<file path="src/rtl/xnor_cmp_pkg.sv">
// Shared defaults, popcount-width helper and result layout for the XNOR comparator pipeline.
package xnor_cmp_pkg;

  localparam int WIDTH_DEF = 32;
  localparam int CNT_W_DEF = 16;

  // Width needed to hold a count of 0..width matching bits.
  function automatic int pc_w(input int width);
    return $clog2(width + 1);
  endfunction

  // Reduce-stage result at the default operand width. `xnor` is a reserved
  // word, so the vector field is named xnor_bits.
  typedef struct packed {
    logic [WIDTH_DEF-1:0]             xnor_bits;
    logic [$clog2(WIDTH_DEF + 1)-1:0] popcnt;
    logic                             eq;
  } result_t;

endpackage

</file>
<file path="src/rtl/xnor_cmp_popcnt.sv">
// Combinational adder-tree popcount. Leaves are padded to a power of two with zeros.
module xnor_cmp_popcnt
  import xnor_cmp_pkg::*;
#(
  parameter  int WIDTH = WIDTH_DEF,
  localparam int PC_W  = pc_w(WIDTH)
) (
  input  logic [WIDTH-1:0] vec,
  output logic [PC_W-1:0]  count
);

  localparam int LEVELS = $clog2(WIDTH);
  localparam int LEAVES = 1 << LEVELS;

  // Level l holds LEAVES>>l partial sums. Every partial sum is at most WIDTH,
  // so PC_W bits are enough at every level.
  for (genvar l = 0; l <= LEVELS; l++) begin : g_lvl
    logic [PC_W-1:0] sum [LEAVES >> l];
    for (genvar j = 0; j < (LEAVES >> l); j++) begin : g_node
      if (l == 0) begin : g_leaf
        if (j < WIDTH) begin : g_bit
          assign sum[j] = PC_W'(vec[j]);
        end else begin : g_pad
          assign sum[j] = '0;
        end
      end else begin : g_add
        assign sum[j] = g_lvl[l-1].sum[2*j] + g_lvl[l-1].sum[2*j+1];
      end
    end
  end

  assign count = g_lvl[LEVELS].sum[0];

endmodule

</file>
<file path="src/rtl/xnor_cmp_pipe.sv">
// Two-stage valid/ready XNOR comparator with a saturating equal-result counter.
// Optional per-bit mask port enabled by defining XNOR_CMP_MASK_EN.
module xnor_cmp_pipe
  import xnor_cmp_pkg::*;
#(
  parameter int WIDTH = WIDTH_DEF,
  parameter int CNT_W = CNT_W_DEF,
  parameter int PC_W  = pc_w(WIDTH)
) (
  input  logic             clk,
  input  logic             rst_n,
  input  logic             valid_i,
  output logic             ready_o,
  input  logic [WIDTH-1:0] a_i,
  input  logic [WIDTH-1:0] b_i,
`ifdef XNOR_CMP_MASK_EN
  input  logic [WIDTH-1:0] mask_i,
`endif
  output logic             valid_o,
  input  logic             ready_i,
  output logic [WIDTH-1:0] xnor_o,
  output logic [PC_W-1:0]  popcnt_o,
  output logic             eq_o,
  input  logic             clear_i,
  output logic [CNT_W-1:0] eq_cnt_o
);

  // Same layout as result_t, sized for this instance's WIDTH.
  typedef struct packed {
    logic [WIDTH-1:0] xnor_bits;
    logic [PC_W-1:0]  popcnt;
    logic             eq;
  } stage2_t;

  localparam logic [CNT_W-1:0] CNT_MAX = '1;

  logic             s1_v;
  logic [WIDTH-1:0] s1_x;
  logic             s2_v;
  stage2_t          s2;
  logic [CNT_W-1:0] eq_cnt;

  logic             s1_adv;
  logic             s2_adv;
  logic [WIDTH-1:0] x_d;
  logic [PC_W-1:0]  pc_d;

  assign s2_adv  = !s2_v || ready_i;
  assign s1_adv  = !s1_v || s2_adv;
  assign ready_o = s1_adv;

  always_comb begin
    // NOTE: combinational outputs get a default first so no path can infer a latch.
    x_d = ~(a_i ^ b_i);
`ifdef XNOR_CMP_MASK_EN
    x_d = x_d | mask_i;
`endif
  end

  // NOTE: sequential state uses non-blocking assignments so every register
  // samples pre-edge values regardless of statement order.
  always_ff @(posedge clk or negedge rst_n) begin
    if (!rst_n) begin
      s1_v <= 1'b0;
      s1_x <= '0;
    end else if (s1_adv) begin
      s1_v <= valid_i;
      if (valid_i) s1_x <= x_d;
    end
  end

  xnor_cmp_popcnt #(.WIDTH(WIDTH)) u_popcnt (
    .vec   (s1_x),
    .count (pc_d)
  );

  // NOTE: data registers are reset too, because the result outputs have defined reset values.
  always_ff @(posedge clk or negedge rst_n) begin
    if (!rst_n) begin
      s2_v <= 1'b0;
      s2   <= '0;
    end else if (s2_adv) begin
      s2_v <= s1_v;
      if (s1_v) begin
        s2.xnor_bits <= s1_x;
        s2.popcnt    <= pc_d;
        s2.eq        <= &s1_x;
      end
    end
  end

  // Clear has priority over an incrementing transfer in the same cycle.
  always_ff @(posedge clk or negedge rst_n) begin
    if (!rst_n) begin
      eq_cnt <= '0;
    end else if (clear_i) begin
      eq_cnt <= '0;
    end else if (s2_v && ready_i && s2.eq && (eq_cnt != CNT_MAX)) begin
      eq_cnt <= eq_cnt + CNT_W'(1);
    end
  end

  assign valid_o  = s2_v;
  assign xnor_o   = s2.xnor_bits;
  assign popcnt_o = s2.popcnt;
  assign eq_o     = s2.eq;
  assign eq_cnt_o = eq_cnt;

endmodule

</file>
<file path="config.mk">
export PLATFORM = ihp-sg13g2
export DESIGN_NAME = xnor_cmp_pipe
export DESIGN_NICKNAME = d
export VERILOG_FILES = /design/src/rtl/xnor_cmp_pkg.sv /design/src/rtl/xnor_cmp_popcnt.sv /design/src/rtl/xnor_cmp_pipe.sv
export SDC_FILE = /design/constraint.sdc
export NUM_CORES = 1
export LEC_CHECK = 0
export BUFFER_PORTS_ARGS = -buffer_cell sg13g2_buf_2
export CAP_MARGIN = 25
export CORE_ASPECT_RATIO = 1.1
export CORE_MARGIN = 30
export CORE_UTILIZATION = 45
export DETAILED_ROUTE_END_ITERATION = 10
export PLACE_DENSITY = 0.66
export SETUP_SLACK_MARGIN = 0.5
export SYNTH_ARGS = -nofsm -noshare
export SYNTH_HDL_FRONTEND = slang
export SYNTH_SLANG_ARGS = --single-unit
</file>
<file path="constraint.sdc">
create_clock -name clk -period 3.2 [get_ports clk]
set_input_delay 0.16 -clock clk [delete_from_list [all_inputs] [get_ports clk]]
set_output_delay 0.16 -clock clk [all_outputs]
set_load 0.01 [all_outputs]
</file>
Word level (Yosys, flattened, before mapping)
Index checks and enable logic that the tools add are counted.
{"block": "totals", "reg_bits": 89, "word_cells": 55, "in_bits": 69, "out_inout_bits": 57}
{"block": "classes", "n_eq_ne": 1, "n_bitwise": 2, "reduce_logical": 11, "n_mux": 2, "add_sub_neg": 32}
{"operator": "$add 6x6->6", "count": 15}
{"operator": "$add 1x1->2", "count": 16}
{"operator": "$mux 16", "count": 2}
{"operator": "$not 32->32", "count": 1}
{"operator": "$reduce_and 32->1", "count": 1}
{"operator": "$xor 32x32->32", "count": 1}
{"operator": "$add 16x1->16 const B", "count": 1}
{"operator": "$ne 16x16->1 const B", "count": 1}
{"operator": "$reduce_and 2->1", "count": 2}
{"operator": "$logic_and 1x1->1", "count": 3}
{"operator": "$logic_not 1->1", "count": 2}
{"operator": "$logic_or 1x1->1", "count": 2}
{"operator": "$reduce_bool 2->1", "count": 1}

Logic depth before layout (Yosys ltp)
Gate-level depths: netlist (run 1).
{"block": "depth", "ltp_word": 5, "depth_mapped": 17, "mapped_depth_nobuf": 14}

By module
Synthesis (run 1) repeated with hierarchy kept, for this count alone.
{"block": "hier_totals", "hier_cells": 628, "hier_area_um2": 10397.9}
{"module": "xnor_cmp_pipe", "n_inst": 1, "area_each_um2": 7246.7, "seq_area_each_um2": 4360.0, "cells_each": 344}
{"module": "xnor_cmp_popcnt", "n_inst": 1, "area_each_um2": 3151.2, "seq_area_each_um2": 0.0, "cells_each": 284}

Worst setup path before layout (run 1)
Ideal clock, no wire load.
{"block": "synth_timing", "kind": "flip-flop to flip-flop", "startpoint": "register s1_x[20]", "endpoint": "register s2, in the netlist popcnt_o[4]", "required_ns": 3.070, "setup_ns": 0.130, "t_arrival_ns": 2.283, "setup_slack_ns": 0.787, "stages_incl_launch_ff": 15, "n_path_buf": 0, "period_less_slack_ns": 2.413, "path_cell_list": "dfrbpq_1 > xnor2_1 > xnor2_1 > xnor2_1 > xnor2_1 > mux2_2 > nor4_2 > and2_2 > nand4_1 > and4_2 > o21ai_1 > a21o_2 > nand2_2 > a221oi_1 > a22oi_1"}
{"block": "synth_via", "elab_chain_len": 5}
{"element": "start: declaration", "line": "xnor_cmp_pipe.sv:38", "rtl": "logic [WIDTH-1:0] s1_x;"}
{"element": "start signal: assignment", "line": "xnor_cmp_pipe.sv:65", "rtl": "s1_x <= '0;"}
{"element": "start signal: assignment", "line": "xnor_cmp_pipe.sv:68", "rtl": "if (valid_i) s1_x <= x_d;"}
{"element": "$add 1x1->2", "line": "xnor_cmp_popcnt.sv:27", "rtl": "assign sum[j] = g_lvl[l-1].sum[2*j] + g_lvl[l-1].sum[2*j+1];"}
{"element": "$add 6x6->6 (4 in series)", "line": "xnor_cmp_popcnt.sv:27"}
{"element": "end: declaration", "line": "xnor_cmp_pipe.sv:40", "rtl": "stage2_t s2;"}
No other way between the ends.
A chain may end at the register's enable or synchronous reset.

Worst setup path after layout (run 1)
{"block": "layout_timing", "startpoint": "register s1_x[21]", "endpoint": "register s2, in the netlist popcnt_o[4]"}
Same word-level chain as after synthesis.

==> results.md, run 1 <==
* Worst setup path endpoint: popcnt_o[4]
* Metal3 wire length at 9.21 mm
* Pleak at 0.700 uW
* Least-Margin Pin Slew at 0.313 ns
* Most frequent cells in the layout: buf_2 (132), nand2_1 (91), dfrbpq_1 (88)
* RSZ-0062 raised after global routing: no
* Clk pwr share at 0.180
* Design area at 12200 um2
* Core area at 22100 um2
* Initial Utilization at 0.457
* Worst Path Max Fanout at 5
* Fin. max-slew vios at 0
* Final setup skew at between 0.009 and 0.01 ns
* First-pass detailed-route iteration total at 5
* Power Dens Cells at 503 nW/um2
* Fmax at 0.393 GHz
* Switching power at 2150 uW
* Overall global routing resource usage at 0.0648
* Number of remaining DRC errors at 0
* Setup TNS at 0 ns
* Max-slew headroom at 0.875
* IO buf count at 125
* WL/cell at 26.6 um
* Hold Violations, Final at 0
* Antenna cells at 0
* HP Class: in2reg
* Seq. cell area at 4310 um2
* Clk root buf: buf_8
* Num CTS Buffers at 17
* Ports at 126
* Status: finished, violations left
* Htree depth at 4
* DP Cell Count at between 700 and 800
* WHS at approximately 0.036 ns
* Reg2reg path depth at 17
* Total Wirelength at 21.7 mm
* FF-to-FF setup slack at 0.66 ns
* Worst EP required at ~3.4 ns
* Distinct cells, synth at 35
* Setup Crit Path Kind: reg2reg
* Hpwl dp at around 18 mm
* Initial antenna violation count at 0
* Clk buf depth at 2
* Minimum clock period at 2.54 ns
* CTS tree: done
* Reg power frac at 0.306
* Post-synthesis sequential area ratio at 0.427
* Max-fanout violation count at 1
* Critical path startpoint: s1_x[21]
* Maximum vdd drop at 0.0177 V
* Final period util at 0.795
* Fin cells at just over 800
* Clk sinks at 88
* Multi-input logic area at between 5000 and 6000 um2
* Tap cell count at 0
* Post-Syn Area per Cell at 15.7 um2
* Synth warn at 1
* Metal4 wire len at 624 um
* Floorplan die width at ~200 um
* Clock slew at reported path FFs at about 0.030 ns
* Vias in the first global route at around 5000
* Arr. time, crit path at 2.71 ns
* GP Congestion at 0.553
* Final nets at 876
* Max-cap violations at 0
* CP Capture Type: register
* Via density at 6.04
* Clock latency on the worst-skew pair at roughly 0.3 ns
* Cell area after placement at 11300 um2
* Number of synthesized register bits at between 80 and 90
* Gr ovfl total at 0
* R2R Path End: popcnt_o[4]
* CP startpoint kind: register
* Cells after Synth at 643
* First-pass GRT wire length at 33.3 mm
* Wl on Metal2 at approximately 12 mm
* Initial DRC Count at roughly 220
* Die Footprint at roughly 44000 um2
* Mapped Nets at 712
* Worst reg2reg startpoint: s1_x[21]
* P_int at 3980 uW
* Final ANT Viol Nets at 0
* Via count at 4910
* Largest net degree at the start of global routing at 17
* Setup violators final at 0
* Tot Pwr at 6130 uW
* Layout area overhead at 20.7%
* Fill count at 1202
* Die height at 217 um
* Switching Share at 0.351
* Syn Std Cell Area at just over 10000 um2
* Comb pwr share at 0.514
* Rows at 41
* Commonest non-fill, non-tap cell in the layout: buf_2
* Share of cells above drive strength 1 at 0.196
* Failing checks: max-fanout violations
[per-stage QoR]
step                setup WS (ns)  utilization
finish                      0.656        0.552
global placement            0.580        0.509
CTS                         0.544        0.547
global route                0.470        0.552
detailed placement          0.422        0.509
floorplan                   0.787            -
[sequential cells by signal, summed over array words and instances, names as in the netlist]
| signal | flops |
|---|---|
| eq_cnt_o | 16 |
| s1_x | 32 |
| xnor_o | 32 |
| popcnt_o | 6 |
| valid_o | 1 |
| s1_v | 1 |
[power groups by stage]
stage	Combinational [uW]	Sequential, uW	Clock (uW)
CTS	2980	1880	1120
floorplan	2340	1880	0
detailed placement	2930	1890	0
finish	3150	1870	1100
global route	3460	1900	1160
global placement	2780	1890	0
[metal layers]
layer   vias to the layer above  GRT usage  share of wire
Metal1                     2589          -              -
Metal2                     2211      0.164           0.55
Metal3                      110      0.100           0.42
Metal4                        0    0.00207          0.029
Metal5                        -          0              0
[repair_timing]
| action | in CTS | in global routing |
|---|---|---|
| pin swaps | 2 | 6 |
| gates resized for setup | 0 | 3 |
| setup endpoints to repair | 3 | 3 |
| cloned | 0 | 0 |
| hold buffers | 1 | 0 |
| hold endpoints to repair | 3 | 0 |
| setup buffers | 4 | 9 |
[how the worst min path moves through the flow]
stage | start | endpoint | depth (start not counted)
6_report | valid_i | s1_v | 2
3_5_place_dp | popcnt_o[1] | popcnt_o[1] | 2
5_1_grt | valid_i | s1_v | 2
3_3_place_gp | xnor_o[5] | xnor_o[5] | 2
2_1_floorplan | rst_n | eq_cnt_o[0] | 0
4_1_cts | valid_i | s1_v | 2
[cells by family (layout without fill, tap and decap cells)]
logic type,count (synthesis),count (layout),synth area share
AO/OA/AOI/OAI,125,125,0.120
flip-flops,88,88,0.427
multiplexers,33,33,0.0597
AND/OR/NAND/NOR,241,241,0.203
buffers and inverters,48,218,0.0349
XOR/XNOR,108,108,0.155
[cells in the mapped netlist]
cell	count	share of area
nand2_1	91	0.065
dfrbpq_1	88	0.43
o21ai_1	73	0.066
xor2_1	58	0.083
xnor2_1	50	0.072
nor2_1	46	0.033
buf_1	32	0.023
mux2_1	31	0.056
a21oi_1	29	0.026
nand3_1	16	0.014
and2_1	15	0.013
or2_1	15	0.013
nand4_1	12	0.013
inv_1	10	0.0054
nand2b_1	10	0.0090
a21o_1	9	0.011
a22oi_1	8	0.0086
nor3_1	8	0.0072
nor4_1	8	0.0086
a221oi_1	5	0.0072
buf_2	4	0.0036
nand3b_1	4	0.0050
and4_1	3	0.0043
nor2b_1	3	0.0027
and3_1	2	0.0025
buf_4	2	0.0029
mux2_2	2	0.0040
or3_1	2	0.0025
a21o_2	1	0.0014
and2_2	1	0.0011
and4_2	1	0.0016
nand2_2	1	0.0011
nor4_2	1	0.0022
or2_2	1	0.0011
or4_1	1	0.0014
[cell type report]
cell class                      count  share of cell area
Clock buffer                       17              0.0615
Clock inverter                      8             0.00357
Inverter                           10             0.00447
Multi-Input combinational cell    507               0.447
Sequential cell                    88               0.354
Timing Repair Buffer              183               0.129
[critical path, cell delays in order, from the launching register on]
cell	delay, ns
dfrbpq_1	0.21
xnor2_1	0.16
xnor2_1	0.13
xnor2_1	0.19
buf_2	0.14
xnor2_1	0.09
buf_2	0.12
mux2_2	0.19
nor4_2	0.14
and2_2	0.15
nand4_1	0.13
and4_2	0.13
o21ai_1	0.08
buf_2	0.12
a21oi_1	0.10
nor3_1	0.15
o21ai_1	0.10
a22oi_1	0.08
Power figures use the tool's default switching activity.
==> run 2, diff against run 1 <==
ABC_AREA = 1   (was not set)
PLACE_DENSITY = 0.69   (was 0.66)
clock period = 2.3 ns   (was 3.2 ns; I/O delays follow)
==> results.md, run 2 <==
* Max-fanout violation count at 1 (unchanged)
* Total Wirelength at 22.8 mm (+5.3%)
* Max-cap violations at 0 (unchanged)
* Clock latency on the worst-skew pair at 0.30 ns (about the same)
* HP Class: in2reg
* First-pass detailed-route iteration total at 4 (-1)
* Worst EP required at 2.46 ns (-0.90 ns)
* Share of cells above drive strength 1 at 0.317 (+0.121)
* Antenna cells at 0 (unchanged)
* Clk root buf: buf_8
* CP max-delay cell: dfrbpq_2
* Via count at 5117 (+4.2%)
* Syn Std Cell Area at 9380 um2 (-7.1%)
* Final period util at 0.984 (+0.189)
* GP Congestion at 0.559 (+1.1%)
* Die Footprint at 41800 um2 (-5.1%)
* Area leader, netlist: dfrbpq_1
* Share of the synthesized area in the top cell type at 0.460 (+0.0328)
* IO buf count at 125 (unchanged)
* Min setup slack post-route at 0.0375 ns (-0.618 ns)
* Overall global routing resource usage at 0.0712 (+0.00638)
* Floorplan die width at 198 um (-2.6%)
* Die height at 211 um (-2.6%)
* Metal3 GRT Util at 0.104 (+0.00360)
* Fin. max-slew vios at 0 (unchanged)
* Status: finished, violations left
* Hold Violations, Final at 0 (unchanged)
* Pleak at 0.552 uW (-21%)
* Grt Metal4 use at 0.00316 (+0.00109)
* Commonest non-fill, non-tap cell in the layout: buf_2
* Tap cell count at 0 (unchanged)
* CP most frequent cell: buf_2
* Ports at 126 (unchanged)
* Cells after Synth at 662 (+3.0%)
* Number of remaining DRC errors at 0 (unchanged)
* Core area at 20200 um2 (-8.4%)
* Htree depth at 4 (unchanged)
* Distinct cells, synth at 28 (-20%)
* Setup Crit Path Kind: reg2reg
* Synth cell count leaders: nand2_1 (139), dfrbpq_1 (88), inv_1 (87)
* Rows at 39 (-4.9%)
* Top_reg_cell synth: dfrbpq_1
* Via density at 5.36 (-11%)
* Most frequent cells in the layout: buf_2 (156), buf_1 (123), nand2_1 (120)
* Layout area overhead at 36.1%
* Final nets at 1010 (+15%)
* CTS tree: done
* RSZ-0062 raised after global routing: yes
* Hpwl dp at 16.5 mm (-6.5%)
* Initial Utilization at 0.463 (+0.00632)
* Post-Syn Area per Cell at 14.2 um2 (-9.8%)
* CP peak stage delay at 0.20 ns (about the same)
* Clk buf depth at 2 (unchanged)
* WL/cell at 23.9 um (-10%)
* Largest net degree at the start of global routing at 17 (unchanged)
* Fmax at 0.442 GHz (+12%)
* Maximum vdd drop at 0.0233 V (+32%)
* DP Worst Slack at 0.0216 ns (-0.400 ns)
* Arr. time, crit path at 2.43 ns (-0.28 ns)
* Max-slew headroom at 0.886 (+0.0114)
* Crit path buf inv count at 21 (+18)
* Gr ovfl total at 0 (unchanged)
* Global-route Metal2 utilization at 0.187 (+0.0233)
* Initial DRC Count at 272 (+23%)
* Count leader, synth: nand2_1
* Least-Margin Pin Slew at 0.285 ns (-0.0285 ns)
* Post-synthesis sequential area ratio at 0.460 (+0.0328)
* First-pass GRT wire length at 34.3 mm (+2.9%)
* Worst Path Max Fanout at 2 (-3)
* CP Capture Type: register
* Setup TNS at 0 ns (unchanged)
* CP startpoint kind: register
* Setup violators final at 0 (unchanged)
* Initial antenna violation count at 0 (unchanged)
* Crit-path leading delay family: buffers and inverters
* Vias in the first global route at 5314 (+7.4%)
* Synth top area cells: dfrbpq_1 (46%), nand2_1 (11%), xnor2_1 (8.5%)
* Final setup skew at 0.00776 ns (-0.00196 ns)
* Fill count at 1074 (-11%)
* GR peak layer: Metal2
* Final ANT Viol Nets at 0 (unchanged)
* Failing checks: max-fanout violations
* Clk sinks at 88 (unchanged)
* Mapped Nets at 731 (+2.7%)
* Synth warn at 1 (unchanged)
* Clock slew at reported path FFs at 0.03 ns (about the same)
* Minimum clock period at 2.26 ns (-0.282 ns)
* Number of synthesized register bits at 88 (unchanged)
* Num CTS Buffers at 17 (unchanged)
* Power Dens Cells at 582 nW/um2 (+16%)
[run 2: cell types whose count changed after synthesis, sizes merged, moves of 9 or more]
cell / previous run / this run
a21o: 10 / 1
nand2: 92 / 167
nand3: 16 / 48
buf: 38 / 18
and2: 16 / 3
or2: 16 / 2
inv: 10 / 95
xor2: 58 / 19
mux2: 33 / 0
[run 2: path summary, 6_finish.rpt]
check / startpoint / to / slack (ns) / cells past startpoint
min: ready_i / valid_o / 0.05 / 4
min reg2reg: xnor_o[29] / xnor_o[29] / 0.29 / 2
min in group asynchronous: rst_n / xnor_o[21] / 0.08 / 1
max reg2reg: eq_cnt_o[1] / eq_cnt_o[3] / 0.04 / 26
max: eq_cnt_o[1] / eq_cnt_o[3] / 0.04 / 26
max in group asynchronous: rst_n / s1_v / 1.46 / 4
[run 2: worst min-delay path: cells and delay by family]
| kind | cells | cell delay (ns) |
|---|---|---|
| and+or+nand+nor | 2 | 0.10 |
| buffers and inverters | 2 | 0.10 |
[run 2: metrics by stage]
stage          total power (uW)  hold slack [ns]  instance area [um2]   util  instances
3_5_place_dp               5460            0.250                10700  0.529        808
4_1_cts                    7300          0.00817                12300  0.609        934
2_1_floorplan              4810            0.212                 9440      -        662
3_3_place_gp               5350            0.252                10700  0.529        808
6_report                   7430           0.0462                12800  0.631        954
5_1_grt                    7960           0.0348                12800  0.631        954
[run 2: routing by layer]
metal	part of all wire	wire [um]
Metal5	0	0
Metal4	0.047	1080
Metal3	0.38	8690
Metal2	0.57	13000
[run 2: logic make-up after synthesis]
kind of cell              count (synthesis)  share of synthesized area
DFF                                      88                      0.460
and+or+nand+nor                         296                      0.261
buffers and inverters                   113                     0.0731
AOI/OAI and AO/OA                        91                     0.0919
xor gates and xnor gates                 74                      0.115
[run 2: area by class of cell]
cell class                      instances  area [um2]  area share
Multi-Input combinational cell        461        4650       0.365
Sequential cell                        88        4330       0.340
Timing Repair Buffer                  278        2380       0.187
Clock buffer                           24         800      0.0627
Inverter                               95         546      0.0428
Clock inverter                          8        43.5     0.00341
[run 2: power by group]
group	switching, uW	total (uW)	internal [uW]
sequential	108	2550	2440
combinational	1910	3290	1380
clock	506	1590	1080
total	2520	7430	4910
[run 2: repair_timing]
item / in CTS / in global routing
gates resized for setup: 25 / 74
endpoints found under the hold margin: 2 / 0
setup buffers: 92 / 20
setup endpoints to repair: 11 / 18
pin swaps: 46 / 45
hold buffers: 2 / 0
==> run 3, diff against run 2 <==
SYNTH_HIERARCHICAL = 1   (was not set)
==> results.md, run 3 <==
* Initial Utilization at 0.461 (-0.00188)
* Top_reg_cell synth: dfrbpq_1
* CP most frequent cell: nand3_1
* Die Footprint at 41500 um2 (-0.78%)
* Min setup slack post-route at -0.562 ns (-0.599 ns)
* Antenna cells at 0 (unchanged)
* Htree depth at 4 (unchanged)
* CTS tree: done
* Power Dens Cells at 619 nW/um2 (+6.3%)
* Via count at 5034 (-1.6%)
* Final period util at 1.24 (+0.260)
* Vias in the first global route at 5044 (-5.1%)
* Setup TNS at -2.91 ns (-2.91 ns)
* Overall global routing resource usage at 0.0678 (-0.00339)
* Final ANT Viol Nets at 0 (unchanged)
* Number of synthesized register bits at 89 (+1.1%)
* Fmax at 0.349 GHz (-21%)
* Arr. time, crit path at 3.04 ns (+0.61 ns)
* Fill count at 1079 (+0.47%)
* Max-fanout violation count at 1 (unchanged)
* Layout area overhead at 33.7%
* Cells after Synth at 651 (-1.7%)
* Rows at 39 (unchanged)
* RSZ-0062 raised after global routing: yes
* Clock slew at reported path FFs at 0.03 ns (about the same)
* Tot Pwr at 7670 uW (+3.2%)
* CP startpoint kind: register
* Count leader, synth: nand2_1
* Fin. max-slew vios at 0 (unchanged)
* HP Class: in2async
* Pleak at 0.561 uW (+1.6%)
* Largest net degree at the start of global routing at 17 (unchanged)
* Clk root buf: buf_8
* Num CTS Buffers at 17 (unchanged)
* Share of the synthesized area in the top cell type at 0.470 (+0.0104)
* Floorplan die width at 197 um (-0.39%)
* Most frequent cells in the layout: buf_1 (148), nand2_1 (140), buf_2 (136)
* Hpwl dp at 16.6 mm (+0.72%)
* Maximum vdd drop at 0.0525 V (+130%)
* Commonest non-fill, non-tap cell in the layout: buf_1
* Syn Std Cell Area at 9270 um2 (-1.1%)
* Clk buf depth at 2 (unchanged)
* Least-Margin Pin Slew at 0.237 ns (-0.0477 ns)
* Share of cells above drive strength 1 at 0.229 (-0.0873)
* Final setup skew at 0.00677 ns (-0.000990 ns)
* WL/cell at 22.4 um (-6.4%)
* Simple-gate share of the synthesized area at 0.270 (+0.00897)
* Failing checks: max-fanout violations, negative setup slack
* Synth warn at 4 (+3)
* Cell area after placement at 11000 um2 (+3.2%)
* First-pass GRT wire length at 32.7 mm (-4.7%)
* Final nets at 999 (-1.1%)
* Clk sinks at 89 (+1.1%)
* Initial antenna violation count at 0 (unchanged)
* Die height at 211 um (-0.39%)
* Gr ovfl total at 0 (unchanged)
* Post-synthesis sequential area ratio at 0.470 (+0.0104)
* XOR/XNOR Fraction of Synth Area at 0.0986 (-0.0159)
* Max-cap violations at 0 (unchanged)
* Tap cell count at 0 (unchanged)
* Design area at 12400 um2 (-2.9%)
* CP peak stage delay at 0.20 ns (about the same)
* Setup Crit Path Kind: reg2reg
* Number of remaining DRC errors at 0 (unchanged)
* Reg2reg path depth at 34 (+31%)
* Max-slew headroom at 0.906 (+0.0190)
* First-pass detailed-route iteration total at 4 (unchanged)
* GP Congestion at 0.577 (+3.2%)
* Status: finished, violations left
* Via density at 5.34 (-0.37%)
* Worst Path Max Fanout at 4 (+2)
* IO buf count at 125 (unchanged)
* Area leader, netlist: dfrbpq_1
* Compound-Gate Fraction of Synth Area at 0.0822 (-0.00974)
* Worst EP required at 2.48 ns (+0.02 ns)
* Largest family of logic cells by synthesized area: simple AND/OR/NAND/NOR gates
* WHS at 0.0238 ns (-0.0224 ns)
* Core area at 20100 um2 (-0.70%)
* CP Capture Type: register
* Post-synthesis mux area share at 0.0117 (+0.0117)
* CP max-delay cell: dfrbpq_2
* Total Wirelength at 21.1 mm (-7.5%)
* Post-Syn Area per Cell at 14.2 um2 (+0.57%)
* Mapped Nets at 720 (-1.5%)
* Synth top area cells: dfrbpq_1 (47%), nand2_1 (13%), xnor2_1 (8.5%)
* Synth cell count leaders: nand2_1 (160), dfrbpq_1 (89), inv_1 (83)
* Distinct cells, synth at 26 (-7.1%)
* Hold Violations, Final at 0 (unchanged)
* Setup violators final at 6 (+6)
* Initial DRC Count at 288 (+5.9%)
* Minimum clock period at 2.86 ns (+0.599 ns)
* Ports at 126 (unchanged)
* Clock latency on the worst-skew pair at 0.29 ns (about the same)
run 3: cell count changes after synthesis, moves of 10 or more:
cell	before	now
nand2_1	139	160
nand2_2	28	12
nor2_1	39	26
xor2_1	19	9
run 3: area by class of cell:
type,count,area (um2),area share
Clock buffer,24,800,0.0645
Sequential cell,89,4370,0.353
Inverter,86,481,0.0388
Multi-Input combinational cell,456,4410,0.355
Clock inverter,7,38.1,0.00307
Timing Repair Buffer,280,2300,0.186
run 3: cell families (layout without fill, tap and decap cells):
kind of cell	Yosys count	after routing
xor+xnor	63	63
compound gates	84	84
simple gates	303	303
flops	89	89
mux	6	6
buf+inv	106	397
run 3: metrics by stage:
step,util,cells,setup slack [ns]
after floorplan,-,651,-0.383
after global placement,0.550,863,-0.371
after detailed placement,0.550,863,-0.533
after CTS,0.607,925,-0.468
after global routing,0.617,942,-0.905
final,0.617,942,-0.562
run 3: final timing paths:
kind	start	end	slack, ns
worst max-delay path	s1_x[17]	popcnt_o[4]	-0.56
worst min-delay path	rst_n	s1_v	0.02
worst max register to register	s1_x[17]	popcnt_o[4]	-0.56
worst min register to register	xnor_o[15]	xnor_o[15]	0.29
max in group asynchronous	rst_n	xnor_o[2]	1.50
min in group clk	b_i[18]	s1_x[18]	0.05
run 3: critical path: cells and delay by family, from the launching register on:
family                    cells  cell delay, ns
muxes                         1            0.11
DFF                           1            0.20
xor gates and xnor gates      1            0.10
buffers and inverters         6            0.39
AOI/OAI and AO/OA             1            0.06
and+or+nand+nor              25            1.88
run 3: report_power, final:
group	internal (uW)	switching [uW]	total, uW
Clock	1080	488	1570
Sequential	2480	112	2600
Combinational	1690	1810	3500
run 3: repair_timing:
action                                  4_1_cts  5_1_grt
pin swaps                                    35       37
hold endpoints to repair                      1        0
setup buffers                                30       17
endpoints found under the setup margin       20       21
resized for setup                            20       24
hold buffers                                  1        0
run 3: metal layers:
layer / routed length (um) / GRT usage
Metal2: 11700 / 0.174
Metal3: 8740 / 0.104
Metal4: 669 / 0
Metal5: 0 / 0
